$ cat src/rtl/alu_arbiter.sv
// Two-requester round-robin front end for a shared 32-bit multi-cycle ALU.
// Optional build macro DIV_ZERO_TRAP_EN: flag divide-by-zero on resp_err and finish it in one cycle.
module alu_arbiter #(
    parameter int MUL_LAT = 3,
    parameter int DIV_LAT = 8,
    parameter int CNT_W   = 4
) (
    input  logic        clk,
    input  logic        rst,
    input  logic        a_valid,
    output logic        a_ready,
    input  logic [31:0] a_x,
    input  logic [31:0] a_y,
    input  logic [2:0]  a_sel,
    input  logic        b_valid,
    output logic        b_ready,
    input  logic [31:0] b_x,
    input  logic [31:0] b_y,
    input  logic [2:0]  b_sel,
    output logic        resp_valid,
    output logic        resp_id,
    input  logic        resp_ready,
    output logic [31:0] resp_r,
    output logic        resp_z,
    output logic        resp_err,
    output logic        busy
);
    localparam logic [1:0] IDLE = 2'd0;
    localparam logic [1:0] EXEC = 2'd1;
    localparam logic [1:0] RESP = 2'd2;

    logic [1:0]       state;
    logic             rr_ptr;
    logic [CNT_W-1:0] cnt;
    logic [31:0]      op_x, op_y;
    logic [2:0]       op_sel;
    logic             op_id;

    logic             grant_valid, grant_id;
    logic [31:0]      g_y;
    logic [2:0]       g_sel;
    logic [CNT_W-1:0] g_lat;
    logic [31:0]      alu_r;
`ifdef DIV_ZERO_TRAP_EN
    logic             resp_err_q;
`endif

    always_comb begin
        grant_valid = a_valid | b_valid;
        if (a_valid && b_valid) grant_id = rr_ptr;
        else                    grant_id = b_valid;
    end

    assign a_ready = (state == IDLE) && grant_valid && !grant_id;
    assign b_ready = (state == IDLE) && grant_valid &&  grant_id;

    assign g_y   = grant_id ? b_y   : a_y;
    assign g_sel = grant_id ? b_sel : a_sel;

    always_comb begin
        g_lat = CNT_W'(1);
        if (g_sel == 3'd6) g_lat = CNT_W'(MUL_LAT);
        if (g_sel == 3'd7) g_lat = CNT_W'(DIV_LAT);
`ifdef DIV_ZERO_TRAP_EN
        // a zero divisor is known at issue, so skip the divider latency
        if (g_sel == 3'd7 && g_y == 32'd0) g_lat = CNT_W'(1);
`endif
    end

    always_comb begin
        alu_r = 32'd0;
        case (op_sel)
            3'd0: alu_r = op_x + op_y;
            3'd1: alu_r = op_x - op_y;
            3'd2: alu_r = op_x & op_y;
            3'd3: alu_r = op_x | op_y;
            3'd4: alu_r = {31'd0, op_x < op_y};
            3'd5: alu_r = op_x;
            3'd6: alu_r = op_x * op_y;
            3'd7: alu_r = (op_y == 32'd0) ? 32'hFFFF_FFFF : op_x / op_y;
            default: alu_r = 32'd0;
        endcase
    end

    always_ff @(posedge clk) begin
        if (rst) begin
            state      <= IDLE;
            rr_ptr     <= 1'b0;
            cnt        <= '0;
            op_x       <= '0;
            op_y       <= '0;
            op_sel     <= '0;
            op_id      <= 1'b0;
            resp_r     <= '0;
`ifdef DIV_ZERO_TRAP_EN
            resp_err_q <= 1'b0;
`endif
        end else begin
            case (state)
                IDLE: if (grant_valid) begin
                    op_x   <= grant_id ? b_x : a_x;
                    op_y   <= g_y;
                    op_sel <= g_sel;
                    op_id  <= grant_id;
                    rr_ptr <= ~grant_id;
                    cnt    <= g_lat;
                    state  <= EXEC;
                end
                EXEC: begin
                    cnt <= cnt - CNT_W'(1);
                    if (cnt == CNT_W'(1)) begin
                        resp_r     <= alu_r;
`ifdef DIV_ZERO_TRAP_EN
                        resp_err_q <= (op_sel == 3'd7) && (op_y == 32'd0);
`endif
                        state      <= RESP;
                    end
                end
                RESP: if (resp_ready) state <= IDLE;
                default: state <= IDLE;
            endcase
        end
    end

`ifdef DIV_ZERO_TRAP_EN
    assign resp_err = resp_err_q;
`else
    assign resp_err = 1'b0;
`endif

    assign resp_valid = (state == RESP);
    assign resp_id    = op_id;
    assign resp_z     = (resp_r == 32'd0);
    assign busy       = (state != IDLE);
endmodule

$ cat config.mk
export PLATFORM = asap7
export DESIGN_NAME = alu_arbiter
export DESIGN_NICKNAME = d
export VERILOG_FILES = /design/src/rtl/alu_arbiter.sv
export SDC_FILE = /design/constraint.sdc
export NUM_CORES = 2
export LEC_CHECK = 0
export BUFFER_PORTS_ARGS = -buffer_cell BUFx2_ASAP7_75t_R
export CORE_MARGIN = 2.5
export CORE_UTILIZATION = 65
export CORNER = BC
export CTS_CLUSTER_SIZE = 10
export DETAILED_ROUTE_END_ITERATION = 8
export PLACE_DENSITY = 0.83
export SLEW_MARGIN = 25
export SYNTH_ARGS = -nofsm -noshare
export SYNTH_HDL_FRONTEND = slang
export SYNTH_SLANG_ARGS = --single-unit
$ cat constraint.sdc
# times in ps, capacitances in fF
create_clock -name clk -period 8020 [get_ports clk]
set_input_delay 401 -clock clk [delete_from_list [all_inputs] [get_ports clk]]
set_output_delay 401 -clock clk [all_outputs]
set_load 2 [all_outputs]
### Word level (Yosys, flattened, before mapping)

Cells that the tools add are included.

* bits in registers: 107
* bits of input ports: 139
* logic and storage cells: 62

* add/subtract/negate cells: 3
* multiply operators: 1
* div/mod/pow operators: 1
* magnitude comparators: 1
* equality and inequality tests: 15
* muxes and demuxes: 14
* bitwise operators: 4
* reductions and logical operators: 15

Operators with widths (count)
* 32-bit one-hot mux with 8 select lines: 1
* 32-bit 2-to-1 mux: 3
* 32-bit logical NOT: 2
* 32-bit adder: 1
* 32-bit AND: 1
* 32-bit by 32-bit divider with 32-bit output: 1
* 32-bit < comparator: 1
* 32-bit by 32-bit multiplier with 32-bit output: 1
* 32-bit bitwise OR: 1
* 32-bit subtractor: 1
* 3-bit == test, second input constant: 6
* 2-bit 2-to-1 mux: 4
* 4-bit 2-to-1 mux: 2
* 4-bit one-hot mux with 2 select lines: 1
* 3-bit by 2-bit == test with 1-bit output, second input constant: 2
* 2-bit one-hot mux with 3 select lines: 1
* 2-bit AND reduction: 3
* 4-bit by 1-bit == test with 1-bit output, second input constant: 1
* 1-bit logical AND: 4
* 2-bit inequality test, second input constant: 2
* 2-bit nonzero test: 2
* 4-bit by 1-bit subtractor with 4-bit output, second input constant: 1
* 3-bit by 1-bit == test with 1-bit output, second input constant: 1
* 3-bit logical NOT: 1
* 10 further kinds: 10

### Longest topological paths before layout

* depth after elaboration: 8
* gate-level depth with buffers: 301

### Worst setup path before layout

No wires, ideal clock.

* kind: flip-flop to flip-flop
* start point: reg op_y[0]
* end point: reg resp_r[0]
* setup time: 15.2 ps
* arrival: 6220.5 ps
* data required time: 8004.8 ps
* path slack: 1784.4 ps
* cell stages (with the launch flop): 292
* path buffers: 37
* period minus slack after synthesis: 6235.6 ps
* cells stage by stage: DFFHQNx1 BUFx6f INVx1 BUFx4f BUFx6f BUFx6f BUFx6f BUFx6f BUFx4f BUFx6f BUFx2 AND2x2 FAx1 OA21x2 AND2x2 AND4x1 AO32x1 BUFx4f [256 not listed] AO21x1 AO21x1 AO21x2 AO21x2 AOI211x1 OR2x2 BUFx12f AND2x4 XNOR2x1 AO22x1 OR4x1 OA21x2 OA222x2 OA21x2 OA211x2 OA211x2 OA21x2 OAI21x1

* cells in the longest elaborated chain, start to end: 3
* elaborated cells on any way between the ends: 10
* those cells by class: 2 x add/sub; 1 x mul; 1 x div; 1 x order compare; 2 x mux; 2 x bitwise; 1 x reduce/logical

Ends and longest elaborated chain
* from (decl): line 35 `logic [31:0] op_x, op_y;`
* from (signal assigned): line 102 `op_y <= g_y;`
* 32-bit by 32-bit divider with 32-bit output or 32-bit logical NOT (tied branches): line 80 `3'd7: alu_r = (op_y == 32'd0) ? 32'hFFFF_FFFF : op_x / op_y;`
* 32-bit 2-to-1 mux: line 80
* 32-bit one-hot mux with 8 select lines (*): line 72 `case (op_sel)`
* to (signal assigned): line 112 `resp_r <= alu_r;`
* to (decl): line 23 `output logic [31:0] resp_r,`

Every way passes the cells marked *; elsewhere a longest branch is shown, timed or not.
A chain may end at the register's enable or synchronous reset.

### Worst setup path in the final report

* start point: reg op_y[12]
* end point: reg resp_r[0]

Same word-level chain as after synthesis.

==> impl_metrics.toml <==
[drt]
wire_per_inst_um = 3.46
detail_route.iter0.violations = 2416
routed_via_count_divided_by_cell_count = 9.63
route.detailed.drc = 0
route.final.wire_length_um = 34500
first_pass_iters = 8
dr_total_vias = 95900
drt.antenna.violating_nets = 0

[clock_tree]
clk_root_buffer_cell = "BUFx8_ASAP7_75t_R"
ctsHtreeMaxLevel = 3
tritoncts.num_buffers = 9
post-cts-setup-buffer-count = 0
post_cts_resize_count = 0
worst_skew_pair.late_latency_ps = 55
cts.path.max_buffers = 2
tritoncts = "done"
clkTransAtPathRegs_ps = 22
clkSinkCount = 107
post_cts_hold_buffer_count = 0

[setup_path]
worst_r2r_endpoint = "resp_r[0]"
critical_path.slowest_cell = "NAND2x1_ASAP7_75t_R"
critical_path.startpoint_type = "register"
timing.critical_path.required_ps = 8064
cp_max_fo = 39
critPathArrivalTime_ps = 7628
rr_startpoint = "op_y[12]"
worst_r2r_path_depth = 250
setup.worst_path.end = "resp_r[0]"
worst_setup_path_end_kind = "register"
setup.worst_path.start = "op_y[12]"
worst_path_class_setup = "register to register"
max_stage_delay_ps = 103
timing.reg2reg.setup_slack_ps = 436

[sta]
hold_viol_final = 0
post-route-min-period_ps = 7584
layout_worst_path_cycle_share_pct = 94.6
worst_pin_slew_ps = 234
fmax_ghz = 0.132
timing.final.setup_violations = 0
slew_viol_final = 0
clock_skew_ps = 7.04
setup_total_negative_slack_ps = 0
unrepaired_setup_endpoints_after_global_routing = "false"
slew_headroom_pct = 27.0

[logic_synthesis]
synth-warning-count = 1
synth.lib_cells_used.distinct = 79
synth_flop_cell = "DFFHQNx1_ASAP7_75t_R"
synthCells = 9934
synthesis.area_mm2 = 0.00115
synth-seq-cells = 107
synth_seq_area_share_pct = 2.72
synth_nets = 10500
synth.avg_cell_area_um2 = 0.116
synthArstFlopShare_pct = 0

[flow_run]
max_cap_violations = 0

[floorplan]
rows = 154
core_region_area_mm2 = 0.00174
start_util_pct = 65.8
fp.dieArea_mm2 = 0.00221
die_h_um = 47.0
top_ports = 178
floorplan.die.width_um = 47.0

[min_path]
hp-start = "rr_ptr"
hold_path.class = "register to register"

[finish]
nets = 10100
post_route_cells_drive_above_1_share_pct = 47.0
syn2layout_area_growth_pct = -3.18
insertedDiodeCount = 0

[placed_design]
post-dp-hpwl_um = 26000
finalWeightedCongestion = 0.688
io_buffer_count = 176

[grt]
pin_count_of_the_biggest_net_entering_global_routing = 69
first_pass_grt_wire_length_um = 49300
globalRouteTotalUtil_pct = 17.8
grt_pass1_vias = 84200
grt.overflow.total = 0

[status]
status = "finished clean"
[cells in the final DEF, fill, tap and decap left out, types with 39 or more instances in the layout]
master / instances
NAND3x1_ASAP7_75t_R: 83
OR5x1_ASAP7_75t_R: 41
AOI21x1_ASAP7_75t_R: 213
DFFHQNx1_ASAP7_75t_R: 84
NOR2x1_ASAP7_75t_R: 717
NAND2x1_ASAP7_75t_R: 525
AO21x2_ASAP7_75t_R: 88
OR3x1_ASAP7_75t_R: 230
OA31x2_ASAP7_75t_R: 65
AO211x2_ASAP7_75t_R: 74
AND2x2_ASAP7_75t_R: 646
NOR3x1_ASAP7_75t_R: 50
AOI221x1_ASAP7_75t_R: 41
INVx1_ASAP7_75t_R: 1011
AND3x1_ASAP7_75t_R: 289
AOI211x1_ASAP7_75t_R: 61
OR3x2_ASAP7_75t_R: 59
OA21x2_ASAP7_75t_R: 549
BUFx2_ASAP7_75t_R: 176
XOR2x2_ASAP7_75t_R: 186
AO31x2_ASAP7_75t_R: 55
FAx1_ASAP7_75t_R: 424
AO221x1_ASAP7_75t_R: 115
MAJx2_ASAP7_75t_R: 489
AND3x2_ASAP7_75t_R: 39
AO32x1_ASAP7_75t_R: 129
XNOR2x1_ASAP7_75t_R: 51
BUFx3_ASAP7_75t_R: 100
AND4x1_ASAP7_75t_R: 82
OR4x1_ASAP7_75t_R: 64
OAI21x1_ASAP7_75t_R: 203
OR2x2_ASAP7_75t_R: 223
XNOR2x2_ASAP7_75t_R: 1128
OA211x2_ASAP7_75t_R: 274
AO21x1_ASAP7_75t_R: 529
[registers in the layout (all words and copies together), names as in the netlist]
signal	count
op_x	32
op_y	32
resp_r	32
cnt	4
op_sel	3
state	2
resp_id	1
rr_ptr	1
[stage by stage]
stage / hold slack [ps] / setup slack (ps) / cell area (um^2) / std cells / util [%]
3_5_place_dp: 41.1 / 611 / 1110 / 9942 / 63.5
6_report: 41.8 / 436 / 1110 / 9960 / 63.7
2_1_floorplan: 39.1 / 1784 / 1150 / 9934 / -
5_1_grt: 43.2 / 295 / 1110 / 9960 / 63.7
3_3_place_gp: 40.4 / 727 / 1110 / 9941 / 63.5
4_1_cts: 41.4 / 593 / 1110 / 9958 / 63.7
[critical path, delay by kind of cell, from the launching register on]
kind | cells | cell delay, ps
AND/OR/NAND/NOR | 70 | 2170
AO/OA/AOI/OAI | 124 | 3701
flip-flops | 1 | 90
buffers and inverters | 11 | 160
adder cells (fa/ha/maj) | 20 | 566
XOR/XNOR | 25 | 702
[layout make-up]
type	instances	area, um^2
inverter	1050	47.6
tie	1	0.0437
fill	8622	633
clock buffer	10	1.81
timing repair buffer	292	24.3
tap	386	11.3
sequential	107	31.7
clock inverter	6	1.31
multi-input combinational	8108	994
[cells in the mapped netlist (107+ instances only)]
cell / instances / area (um^2)
OA211x2_ASAP7_75t_R: 274 / 32.0
OA21x2_ASAP7_75t_R: 549 / 56.0
AO32x1_ASAP7_75t_R: 129 / 15.0
XNOR2x2_ASAP7_75t_R: 1128 / 181
OAI21x1_ASAP7_75t_R: 203 / 23.7
INVx1_ASAP7_75t_R: 1022 / 44.7
NOR2x1_ASAP7_75t_R: 717 / 62.7
AND3x1_ASAP7_75t_R: 289 / 25.3
OR3x1_ASAP7_75t_R: 230 / 20.1
DFFHQNx1_ASAP7_75t_R: 107 / 31.2
AOI21x1_ASAP7_75t_R: 213 / 24.8
AO21x1_ASAP7_75t_R: 529 / 46.3
FAx1_ASAP7_75t_R: 424 / 86.5
MAJx2_ASAP7_75t_R: 489 / 64.2
XOR2x2_ASAP7_75t_R: 186 / 29.8
OR2x2_ASAP7_75t_R: 223 / 19.5
AND2x2_ASAP7_75t_R: 646 / 56.5
AO221x1_ASAP7_75t_R: 115 / 16.8
BUFx4f_ASAP7_75t_R: 183 / 21.3
NAND2x1_ASAP7_75t_R: 525 / 45.9
BUFx2_ASAP7_75t_R: 225 / 16.4
BUFx6f_ASAP7_75t_R: 182 / 26.5
[worst min-delay path by stage]
stage	slack (ps)	depth (start not counted)	endpoint
after floorplan	39	1	rr_ptr
after global placement	40	1	rr_ptr
after detailed placement	41	1	rr_ptr
after CTS	41	1	rr_ptr
after global routing	43	1	rr_ptr
final	42	1	rr_ptr
[metal layers]
layer,global-route usage (%),routed length (um)
M7,0.471,108
M6,0.301,151
M5,5.97,1970
M4,7.86,6660
M3,35.8,16200
M2,36.4,9400
[kinds of logic after synthesis]
logic type                 count (synthesis)  share of synthesized area [%]
and+or+nand+nor                         3237                           26.7
xor gates and xnor gates                1365                           19.1
adders and majority gates                919                           13.2
AOI/OAI and AO/OA                       2587                           27.5
other                                      1                        0.00381
buffers and inverters                   1718                           10.7
DFF                                      107                           2.72
Power is left out: the tool's default activity adds up to more than one toggle a clock period on the data nets, which glitch-free logic cannot reach.
